<file path="config.mk">
export PLATFORM = asap7
export DESIGN_NAME = agc_fetch
export DESIGN_NICKNAME = d
export VERILOG_FILES = /design/src/rtl/agc_fetch.sv
export SDC_FILE = /design/constraint.sdc
export NUM_CORES = 1
export LEC_CHECK = 0
export BUFFER_PORTS_ARGS = -buffer_cell BUFx2_ASAP7_75t_R
export CAP_MARGIN = 20
export CORE_ASPECT_RATIO = 1.5
export CORE_MARGIN = 1.5
export CORE_UTILIZATION = 45
export CORNER = TC
export CTS_BUF_LIST = BUFx4_ASAP7_75t_R BUFx8_ASAP7_75t_R
export CTS_CLUSTER_SIZE = 14
export DETAILED_ROUTE_END_ITERATION = 12
export PLACE_DENSITY = 0.76
export SLEW_MARGIN = 30
export SYNTH_ARGS = -nofsm -noshare
export SYNTH_HDL_FRONTEND = slang
export SYNTH_SLANG_ARGS = --single-unit
</file>
<file path="constraint.sdc">
# times in ps, capacitances in fF
create_clock -name clock -period 670 [get_ports clock]
set_clock_uncertainty 5 [all_clocks]
set_input_delay 100.5 -clock clock [delete_from_list [all_inputs] [get_ports clock]]
set_output_delay 100.5 -clock clock [all_outputs]
set_load 1 [all_outputs]
</file>
<file path="src/rtl/agc_fetch.sv">
// agc_fetch: AGC instruction fetch unit with one outstanding request, 2-entry prefetch FIFO and branch redirect.
// Defining AGC_FETCH_COUNT_EN adds fetch_count, a 16-bit count of decoder handshakes.
module agc_fetch (
    input  logic        clock,
    input  logic        rst,
    output logic        mem_req,
    output logic [11:0] mem_addr,
    input  logic        mem_rvalid,
    input  logic [14:0] mem_rdata,
    input  logic        br_valid,
    input  logic [11:0] br_target,
    input  logic        halt,
    output logic        out_valid,
    input  logic        out_ready,
    output logic [14:0] out_instr,
    output logic [11:0] out_pc
`ifdef AGC_FETCH_COUNT_EN
    ,
    output logic [15:0] fetch_count
`endif
);
    typedef enum logic [1:0] {IDLE, WAIT, HALTED} state_t;
    state_t state;
    logic [11:0] pc, req_pc;
    logic [26:0] fifo [2];
    logic [1:0] count, fill;
    logic discard, pop, push, issue;
    assign out_valid = count != 2'd0;
    assign {out_instr, out_pc} = fifo[0];
    assign pop = out_valid && out_ready;
    assign fill = count - {1'b0, pop};
    // a request is only issued when its response is guaranteed a free slot
    assign issue = !rst && state == IDLE && !halt && !br_valid && fill < 2'd2;
    assign push = state == WAIT && mem_rvalid && !discard && !br_valid;
    assign mem_req = issue;
    assign mem_addr = pc;
    always_ff @(posedge clock or posedge rst) begin
        if (rst) begin
            state <= IDLE;
            pc <= 12'o4000;
            req_pc <= 12'o4000;
            count <= 2'd0;
            discard <= 1'b0;
            fifo[0] <= '0;
            fifo[1] <= '0;
        end else begin
            if (pop) fifo[0] <= fifo[1];
            if (push) fifo[fill[0]] <= {mem_rdata, req_pc};
            count <= br_valid ? 2'd0 : fill + {1'b0, push};
            pc <= br_valid ? br_target : issue ? pc + 12'd1 : pc;
            if (issue) req_pc <= pc;
            case (state)
                IDLE: state <= issue ? WAIT : halt ? HALTED : IDLE;
                WAIT: begin
                    if (mem_rvalid) begin
                        state <= halt ? HALTED : IDLE;
                        discard <= 1'b0;
                    end else if (br_valid) begin
                        discard <= 1'b1;
                    end
                end
                HALTED: state <= halt ? HALTED : IDLE;
                default: state <= IDLE;
            endcase
        end
    end
`ifdef AGC_FETCH_COUNT_EN
    always_ff @(posedge clock or posedge rst) begin
        if (rst) fetch_count <= 16'd0;
        else if (pop) fetch_count <= fetch_count + 16'd1;
    end
`endif
endmodule

</file>
# Yosys cells after proc, flatten, opt, wreduce, memory -nomap -nowiden

Cells that the tools add are included.
W data, S select, Z words.

Register bits: 83
Input port bits: 33
Output and inout bits: 41
Logic and storage cells: 49

Add/subtract/negate cells: 3
Order comparisons: 3
Equal/unequal tests: 3
Multiplexer cells: 14
Bitwise logic cells: 1
Reduce and logical (&&, ||, !) cells: 18

Operator list:

| kind                    | number |
|---|---|
| $bwmux W54              | 1 |
| $mux W27                | 2 |
| $mux W54                | 1 |
| $demux W27 S1           | 1 |
| $mux W12                | 2 |
| $add A12 B1 Y12 const B | 1 |
| $logic_and A1 B1 Y1     | 9 |
| $mux W2                 | 4 |
| $pmux W2 S3             | 1 |
| $reduce_bool A2 Y1      | 3 |
| $logic_not A1 Y1        | 4 |
| $add A2 B1 Y2           | 1 |
| $eq A2 B1 Y1 const B    | 1 |
| $eq A2 B2 Y1 const B    | 1 |
| $ge A2 B2 Y1 const B    | 1 |
| $logic_not A2 Y1        | 1 |
| $lt A2 B1 Y1 const B    | 1 |
| $lt A2 B2 Y1 const B    | 1 |
| $mux W1                 | 2 |
| $ne A2 B2 Y1 const B    | 1 |
| $not A1 Y2              | 1 |
| $reduce_and A2 Y1       | 1 |
| $sub A2 B1 Y2           | 1 |

# Logic depth before layout (Yosys ltp)

Gate-level depths: netlist (run 1).

Depth after elaboration: 10
Gate-level depth with buffers: 7
Gate-level depth less buffers: 5

# Least setup slack after synthesis (run 1)

Ideal clock, no wire load.

Kind: in2reg
From: input port rst
To: register pc[9] (netlist: mem_addr[9])
Library setup time: 18.8 ps
Arrival time: 478.3 ps
Required time: 646.2 ps
Setup slack: 167.8 ps
Stages on the path: 4
Buffers on the path: 0
Cell sequence: INVx1 -> AND5x1 -> AND4x1 -> OR4x1

Cells in the longest elaborated chain, start to end: 6

Ends and longest elaborated chain:

| element                          | RTL line | RTL |
|---|---|---|
| start, declared                  | 5        | `input logic rst,` |
| $logic_not A1 Y1 (no line)       | n/a      |  |
| $logic_and A1 B1 Y1 (4 in a row) | 33       | `assign issue = !rst && state == IDLE && !halt && !br_valid && fill < 2'd2;` |
| $reduce_bool A2 Y1 (no line)     | n/a      |  |
| end signal, assigned             | 50       | `pc <= br_valid ? br_target : issue ? pc + 12'd1 : pc;` |
| end, declared                    | 24       | `logic [11:0] pc, req_pc;` |

No other way between the ends.
A chain may end at the register's enable or synchronous reset.

# Worst setup path after layout (run 1)

From: input port out_ready
To: output port mem_req

Cells in the longest elaborated chain, start to end: 4

Ends and longest elaborated chain:

| element             | RTL line | RTL |
|---|---|---|
| start, declared     | 14       | `input logic out_ready,` |
| $logic_and A1 B1 Y1 | 30       | `assign pop = out_valid && out_ready;` |
| $sub A2 B1 Y2       | 31       | `assign fill = count - {1'b0, pop};` |
| $lt A2 B2 Y1        | 33       |  |
| $logic_and A1 B1 Y1 | 33       |  |
| end, declared       | 6        | `output logic mem_req,` |

No other way between the ends.

==> metrics.txt, run 1 <==
Seq. cell area=31.5 um^2; worst-skew pair later-pin latency=64 ps; Hold Crit Class=in -> reg; setup bufs post-CTS=0; Static Leak=53.3 nW; Netlist cell types=31; core region area=143 um^2; final instance count without filler cells=693; portion of the clock cycle consumed by the worst path in the final layout=70.2%; clock tree from TritonCTS=done; capture instance of the worst register-to-register path=out_pc[10]; maximum clock frequency=2.13 GHz; data required time of the worst path=565 ps; die height=17.7 um; share of post-route cells with drive strength above 1=28.7%; cts repair resizes=0; total M4 wirelength after detailed routing=136 um; Worst R2R Path Depth=6; startpoint of the tightest hold check path=mem_rvalid; number of buffers inserted by port buffering=73; total number of yosys warnings=1; number of top-level pins=74; outcome=complete, no violations; setup TNS=0 ps; fill cell instance count of the final layout=741; number of cells traversed by the worst hold path=2; Diodes inserted=0; cell type with the highest occurrence count on the critical path=BUFx2; source of the worst register-to-register timing path=state[0]; proportion of synthesized chip area in sequential cells=48.3%; top post-synthesis cells by count=83 x DFFASRHQNx1, 59 x INVx1, 54 x AO21x1, 52 x BUFx2, 44 x OA21x2; library cell occupying the most area in the post-synthesis netlist=DFFASRHQNx1; category of the worst setup path capture point=output pin; total number of vias=4712; Arrival @ worst endpoint=365 ps; Max-Slew Margin vs Limit=36.9%; count of clock tree sinks=83; H-tree Lvls=3; GRT Overall Usage=7.04%; count of hold-fix buffers inserted at cts=0; critical path start-end classification=in -> out; max-capacitance violation count=0; DRC=0; die width=12.8 um; cell area after synthesis=65.1 um^2; Startpoint Class=input pin; end-of-flow core utilization=53.1%; leading post-synthesis cells by cell area=DFFASRHQNx1 48%, AO21x1 7.3%, OA21x2 6.9%; async set or reset register ratio after synthesis=100%; final critical delay including setup and external delays=470 ps; number of global-route vias before repair=4177; hold violation count in the final report=0; critical path cell sequence=BUFx2, AOI21x1, OR4x1, BUFx3, INVx2, BUFx2; die outline area=227 um^2; clock tree root driver cell=BUFx4; # nets final=614; global-route wire length before repair=2.11 mm; power per cell area=4480 nW/um^2; worst setup path startpoint=out_ready; M3 routed wirelength=689 um; routed len/inst=1.92 um; routed wire length=1.33 mm; First DRT Iteration DRCs=209; DR vias/cell=6.80; number of synthesized register bits=83; share of Yosys cell area claimed by the top area cell type=48.3%; Syn Inst Count=461; layout overhead on the synthesized area=16.3%; router iterations before antenna repair=4; cell total after placement=674; global route total overflow=0; Site Rows=54; commonest register cell after synthesis=DFFASRHQNx1; pin count of the biggest net entering global routing=45; CTS Buf Count=9; post-route design area=75.7 um^2; wire length on M2=473 um; maximum net fanout on the critical path=32; setup repair after global routing missed its margin=false; slew at the pin closest to its max-slew limit=202 ps; Clock transition at path regs=24 ps; count of antenna-violating nets left after detailed routing=0; VDD IR-drop max=1.28 mV; initial standard-cell utilization of the core=45.7%; R2R setup slack=282 ps; multi-input logic area=26.5 um^2; top-count cell post-synth=DFFASRHQNx1; highest cell delay on the worst timing path=56 ps; cell at the slowest stage of the critical path=BUFx2; average footprint of a synthesized cell=0.141 um^2; placed standard-cell area=73.7 um^2; buffers from clock root to sink, at most=2; post-detailed-placement half-perimeter wirelength=929 um; final count of pins violating max slew=0; setup violation total in the final timing report=0; endpoint of the worst hold-timing path=discard; routability congestion estimate from global placement=0.546
==> worst max-delay path: cells and delay by family <==
kind / cells / cell delay, ps
buf+inv: 4 / 167
simple gates: 1 / 42
compound gates: 1 / 34
==> state kept, by name, indices dropped and copies added, names as in the netlist <==
name,flops
discard,1
out_instr,15
req_pc,12
count,2
mem_addr,12
state,2
fifo,27
out_pc,12
==> logic make-up after synthesis <==
logic type / Yosys count / synth area share [%]
AO/OA/AOI/OAI: 152 / 25.1
buffers and inverters: 119 / 10.9
other: 1 / 0.0672
flip-flops: 83 / 48.3
XOR/XNOR: 4 / 0.985
AND/OR/NAND/NOR: 102 / 14.6
==> placed cells by master (no fill, tap or decap), drive strengths merged <==
cell type / n
AND2: 9
AND3: 42
AND4: 1
AND5: 2
AO21: 54
AO221: 14
AO31: 2
AO32: 3
AOI21: 15
AOI211: 3
AOI22: 1
BUF: 95
DFFASRHQN: 83
INV: 66
NAND2: 21
NAND3: 1
NOR2: 4
NOR3: 3
OA21: 44
OA211: 1
OAI21: 15
OR2: 5
OR3: 3
OR4: 6
OR5: 5
TIEHI: 83
XNOR2: 4
==> power breakdown <==
part,switching (W),internal (W)
Clock,0.0000492,0.0000296
Combinational,0.0000435,0.0000530
Sequential,0.0000161,0.000148
==> area by class of cell <==
class | instances | area share, %
Clock buffer | 10 | 1.35
Clock inverter | 5 | 0.481
Inverter | 61 | 3.60
Multi-Input combinational cell | 258 | 35.0
Sequential cell | 83 | 41.6
Tap cell | 108 | 4.16
Tie cell | 83 | 4.79
Timing Repair Buffer | 85 | 9.03
==> per-layer routing <==
| metal | vias to the layer above | global-route usage (%) | part of all wire [%] |
|---|---|---|---|
| M4 | 48 | 1.91 | 10 |
| M3 | 349 | 14.4 | 52 |
| M6 | 0 | 0 | 0 |
| M7 | - | 0 | 0 |
| M1 | 1699 | - | - |
| M5 | 0 | 2.08 | 2.6 |
| M2 | 2616 | 15.9 | 35 |
==> how the worst max path moves through the flow <==
stage	endpoint	depth (start not counted)	slack, ps
final	mem_req	6	200
after global routing	mem_req	6	193
after CTS	mem_req	6	210
after detailed placement	out_instr[13]	7	200
after global placement	out_instr[9]	5	184
after floorplan	mem_addr[9]	4	168
==> stage by stage <==
stage / setup WS [ps] / hold WS [ps] / total power (W)
6_report: 200 / 45.3 / 0.000339
5_1_grt: 193 / 41.8 / 0.000352
3_3_place_gp: 184 / 51.8 / 0.000263
4_1_cts: 210 / 43.6 / 0.000341
3_5_place_dp: 200 / 52.4 / 0.000264
2_1_floorplan: 168 / 50.2 / 0.000249
No activity file was read; power rests on OpenSTA's default activity.
==> run 2: changes to the inputs <==
- ABC_AREA: unset -> 1
- PLACE_DENSITY: 0.76 -> 0.75
- clock period: 670 -> 450 ps (I/O delays scaled with it)
==> run 2 against run 1 <==
Against the previous run: global-route usage fell by 0.58 points; cell count increased by 18%; non-clock buffer count shrank 2; sequential power rose by 21%; combinational power rose by 19%; sequential share of layout area is 5.4 points lower; count of clock-buffer cells in the layout fell by 1; flip-flop and latch count unchanged; via count decreased by 0.55%; hold slack worse by 28 ps; final area grew 15%; critical endpoint is now out_pc[8].
==> metrics.txt, run 2 <==
slew at the pin closest to its max-slew limit=151 ps; fill cell instance count of the final layout=849; category of the worst setup path capture point=flip-flop; Static Leak=59.2 nW; Seq. cell area=31.5 um^2; layout overhead on the synthesized area=13.0%; worst-skew pair later-pin latency=65 ps; startpoint of the tightest hold check path=br_target[3]; Largest Register=fifo; clock tree root driver cell=BUFx4; average footprint of a synthesized cell=0.133 um^2; buffers from clock root to sink, at most=2; leading post-synthesis cells by cell area=DFFASRHQNx1 41%, NAND2x1 13%, NOR3x1 6.3%; Site Rows=58; clock network fraction of design power=27.5%; multi-input logic area=36.7 um^2; die outline area=260 um^2; power share of the sequential group=46.0%; R2R setup slack=113 ps; DR vias/cell=5.74; post-detailed-placement half-perimeter wirelength=978 um; VDD IR-drop max=2.02 mV; critical path buffer and inverter count=1; cell area after synthesis=76.9 um^2; cell at the slowest stage of the critical path=DFFASRHQNx1; cell family with most CP delay=simple AND/OR/NAND/NOR gates; power per cell area=4980 nW/um^2; capture instance of the worst register-to-register path=out_pc[8]; number of top-level pins=74; CTS Buf Count=9; router iterations before antenna repair=2; die width=13.7 um; core region area=167 um^2; H-tree Lvls=3; final count of pins violating max slew=0; Max-Slew Margin vs Limit=52.8%; Syn Inst Count=577; die height=19.0 um; commonest non-fill, non-tap cells in the layout=115 x NAND2x1, 88 x INVx1, 83 x DFFASRHQNx1, 83 x TIEHIx1, 73 x BUFx2; setup repair after global routing missed its margin=false; count of hold-fix buffers inserted at cts=0; number of buffers inserted by port buffering=73; top post-synthesis cells by count=115 x NAND2x1, 89 x INVx1, 83 x DFFASRHQNx1, 54 x NOR2x1, 44 x BUFx2; source of the worst register-to-register timing path=count[0]; cts repair resizes=0; Netlist cell types=25; Arrival @ worst endpoint=391 ps; data required time of the worst path=505 ps; routed len/inst=1.61 um; number of global-route vias before repair=4620; pin count of the biggest net entering global routing=46; outcome=complete, no violations; max-capacitance violation count=0; count of antenna-violating nets left after detailed routing=0; maximum net fanout on the critical path=24; Startpoint Class=flip-flop; total number of yosys warnings=1; routability congestion estimate from global placement=0.522; number of synthesized register bits=83; library cell occupying the most area in the post-synthesis netlist=DFFASRHQNx1; setup bufs post-CTS=0; total number of vias=4686; P_int=0.000272 W; Comb power frac=26.5%; switching part of the total power=37.2%; DRC=0; share of post-route cells with drive strength above 1=21.0%; flip-flop count of the largest register after layout=27; final critical delay including setup and external delays=337 ps; most common cell after layout, fill and taps aside=NAND2x1; highest cell delay on the worst timing path=89 ps; # nets final=729; top-count cell post-synth=NAND2x1; global route total overflow=0; routed wire length=1.31 mm; clock tree from TritonCTS=done; Clock transition at path regs=25 ps; async set or reset register ratio after synthesis=100%; hold violation count in the final report=0; endpoint of the worst hold-timing path=mem_addr[3]; setup violation total in the final timing report=0; worst setup path startpoint=count[0]; Hold Crit Class=in -> reg; initial standard-cell utilization of the core=46.2%; First DRT Iteration DRCs=42; global-route wire length before repair=2.20 mm; count of clock tree sinks=83; Worst R2R Path Depth=6; GRT Overall Usage=6.46%; critical path cell sequence=OR2x2, NAND2x1, BUFx3, NOR3x1, NOR2x1, NAND2x2; number of cells traversed by the worst hold path=3; power after layout=0.000433 W; portion of the clock cycle consumed by the worst path in the final layout=74.8%; critical path start-end classification=reg -> reg; setup TNS=0 ps; maximum clock frequency=2.97 GHz; share of Yosys cell area claimed by the top area cell type=40.9%; proportion of synthesized chip area in sequential cells=40.9%; commonest register cell after synthesis=DFFASRHQNx1; Diodes inserted=0; NetSw=0.000161 W
[run 2: cell count changes in the layout (fill, tap and decap cells not counted), moves of 27 or more]
cell	before	now
AND3x1	42	1
AO21x1	54	16
INVx1	58	88
NAND2x1	21	115
NOR2x1	4	54
NOR3x1	3	30
OA21x2	44	2
[run 2: power by group through the flow]
| stage | registers [W] | clock network (W) | logic [W] |
|---|---|---|---|
| floorplan | 0.000201 | 0 | 0.0000988 |
| global placement | 0.000204 | 0 | 0.000114 |
| detailed placement | 0.000204 | 0 | 0.000116 |
| CTS | 0.000199 | 0.000122 | 0.000116 |
| global route | 0.000201 | 0.000128 | 0.000123 |
| finish | 0.000199 | 0.000119 | 0.000115 |
[run 2: metal layers]
metal	part of all wire [%]	wire length [um]	GRT usage (%)
M2	34	448	13.0
M3	54	710	14.2
M4	8.7	114	2.33
M5	3.0	39	1.80
M6	0	0	0
M7	0	0	0
[run 2: tightest hold or removal path, stage by stage]
cell and delay [ps]:
BUFx2 15, NAND2x1 10, NAND3x1 10
[run 2: logic make-up after synthesis]
logic type | count (synthesis) | share of synthesized area, %
other cells | 1 | 0.0569
simple gates | 243 | 32.6
buf+inv | 148 | 11.3
compound gates | 97 | 14.1
flops | 83 | 40.9
xor+xnor | 5 | 1.04
[run 2: how the worst max path moves through the flow]
stage | end | cells past startpoint | slack (ps)
after floorplan | mem_req | 6 | 42
after global placement | out_pc[8] | 8 | 123
after detailed placement | out_pc[7] | 8 | 114
after CTS | out_instr[8] | 6 | 116
after global routing | out_pc[8] | 6 | 104
final | out_pc[8] | 6 | 113
[run 2: final cells by class]
type	instances	area share, %
Sequential cell	83	36.2
Timing Repair Buffer	83	7.13
Tie cell	83	4.18
Clock buffer	9	1.06
Multi-Input combinational cell	345	42.3
Inverter	91	4.70
Clock inverter	7	0.604
Tap cell	116	3.89
[run 2: metrics by stage]
stage	hold slack (ps)	setup WS, ps	std cells	utilization [%]	instance area (um^2)
after detailed placement	60.4	114	801	51.3	85.5
after floorplan	58.4	42.3	659	-	80.5
after CTS	14.9	116	817	52.2	86.9
after global placement	59.9	123	801	51.3	85.5
final	17.1	113	817	52.2	86.9
after global routing	12.3	104	817	52.2	86.9
==> run 3: changes to the inputs <==
- ABC_AREA: 1 -> 0
- PLACE_DENSITY: 0.75 -> 0.76
- clock period: 450 -> 320 ps (I/O delays scaled with it)
==> run 3 against run 2 <==
Against the previous run: combinational power up 83%; via count shrank 0.36%; die area shrank 13%; register-to-register slack got worse by 79 ps; cell count decreased by 11%; critical endpoint is now mem_req; largest cell class is now sequential cells; largest power group unchanged.
==> metrics.txt, run 3 (synthesis results as in run 1) <==
setup ws final=7.10 ps; First DRT Iteration DRCs=272; flip-flop count of the largest register after layout=27; critical path start-end classification=reg -> out; # nets final=644; final critical delay including setup and external delays=313 ps; number of global-route vias before repair=4442; buffers from clock root to sink, at most=2; cts repair resizes=0; count of antenna-violating nets left after detailed routing=0; Diodes inserted=0; cell family with most CP delay=flip-flops; setup violation total in the final timing report=0; data required time of the worst path=267 ps; global-route wire length before repair=2.19 mm; Comb power frac=28.4%; CTS Buf Count=9; fill cell instance count of the final layout=763; most common cell after layout, fill and taps aside=BUFx2; critical path buffer and inverter count=2; routability congestion estimate from global placement=0.530; post-route design area=78.3 um^2; maximum clock frequency=3.20 GHz; global route total overflow=0; cell at the slowest stage of the critical path=DFFASRHQNx1; Worst R2R Path Depth=4; power share of the sequential group=46.2%; number of cells traversed by the worst hold path=3; clock tree from TritonCTS=done; pre-CTS setup slack=42.5 ps; Levels on crit path=4; H-tree Lvls=3; Clock transition at path regs=25 ps; maximum net fanout on the critical path=7; routed wire length=1.34 mm; die height=17.7 um; pin count of the biggest net entering global routing=84; switching part of the total power=31.8%; VDD IR-drop max=3.19 mV; die width=12.8 um; share of post-route cells with drive strength above 1=32.3%; Static Leak=55.8 nW; P_int=0.000504 W; post-detailed-placement half-perimeter wirelength=928 um; Arrival @ worst endpoint=260 ps; DRC=0; hold violation count in the final report=0; Largest Register=fifo; core region area=143 um^2; count of clock tree sinks=83; setup TNS=0 ps; final count of pins violating max slew=0; routed len/inst=1.86 um; highest cell delay on the worst timing path=67 ps; worst-skew pair later-pin latency=64 ps; power per cell area=9420 nW/um^2; clock tree root driver cell=BUFx4; NetSw=0.000234 W; die outline area=227 um^2; commonest non-fill, non-tap cells in the layout=92 x BUFx2, 83 x DFFASRHQNx1, 83 x TIEHIx1, 58 x INVx1, 54 x AO21x1; DR vias/cell=6.45; category of the worst setup path capture point=output pin; router iterations before antenna repair=4; Max-Slew Margin vs Limit=49.1%; end-of-flow core utilization=55.0%; clock network fraction of design power=25.3%; initial standard-cell utilization of the core=45.7%; Hold Crit Class=in -> reg; placed standard-cell area=74.4 um^2; number of top-level pins=74; portion of the clock cycle consumed by the worst path in the final layout=97.8%; Startpoint Class=flip-flop; slew at the pin closest to its max-slew limit=163 ps; Site Rows=54; number of buffers inserted by port buffering=73; critical path cell sequence=AOI21x1, OR4x1, INVx2, BUFx2; layout overhead on the synthesized area=20.3%; max-capacitance violation count=0; GRT Overall Usage=7.25%; total number of vias=4669; outcome=complete, no violations
[run 3: per-stage QoR]
stage          instances  total power (W)  hold slack, ps
2_1_floorplan        543         0.000520            39.6
3_3_place_gp         681         0.000551            51.8
3_5_place_dp         681         0.000555            52.4
4_1_cts              718         0.000742           0.579
5_1_grt              724         0.000767           0.998
6_report             724         0.000738            5.62
[run 3: worst register-to-register path: cells and delay by family, from the launching register on]
kind             cells  stage delay [ps]
DFF                  1               76
and+or+nand+nor      4              200
[run 3: cell type report]
class                           count  area [um^2]  area share (%)
Clock buffer                       11         1.27            1.62
Tap cell                          108         3.15            4.02
Sequential cell                    83         31.5            40.2
Multi-Input combinational cell    258         26.5            33.9
Tie cell                           83         3.63            4.63
Clock inverter                      5        0.627           0.800
Inverter                           61         2.73            3.48
Timing Repair Buffer              115         8.95            11.4
[run 3: power by group through the flow]
stage | Clock [W] | Sequential (W) | Combinational, W
floorplan | 0 | 0.000343 | 0.000177
finish | 0.000187 | 0.000341 | 0.000210
global route | 0.000200 | 0.000344 | 0.000223
detailed placement | 0 | 0.000349 | 0.000205
global placement | 0 | 0.000349 | 0.000202
CTS | 0.000190 | 0.000341 | 0.000211
[run 3: timing repair]
action,in CTS,in global routing
setup buffers,4,4
gates cloned,0,0
hold buffers,17,2
setup endpoints to repair,1,1
endpoints found under the hold margin,17,2
pin swaps,0,1
[run 3: path summary, 6_finish.rpt]
path / startpoint / to / slack [ps]
worst max register to register: mem_addr[3] / mem_addr[9] / 34
max in group asynchronous: rst / mem_addr[11] / 207
worst min register to register: req_pc[4] / out_pc[4] / 50
min in group asynchronous: rst / state[1] / 12
worst max-delay path: count[0] / mem_req / 7
worst min-delay path: br_target[10] / mem_addr[10] / 6
[run 3: routing by layer]
layer | GRT usage (%) | wire length (um) | vias to the layer above
M7 | 0 | 0 | -
M1 | - | - | 1760
M2 | 16.1 | 469 | 2543
M3 | 15.0 | 698 | 327
M5 | 2.16 | 37 | 0
M4 | 2.05 | 139 | 39
M6 | 0 | 0 | 0
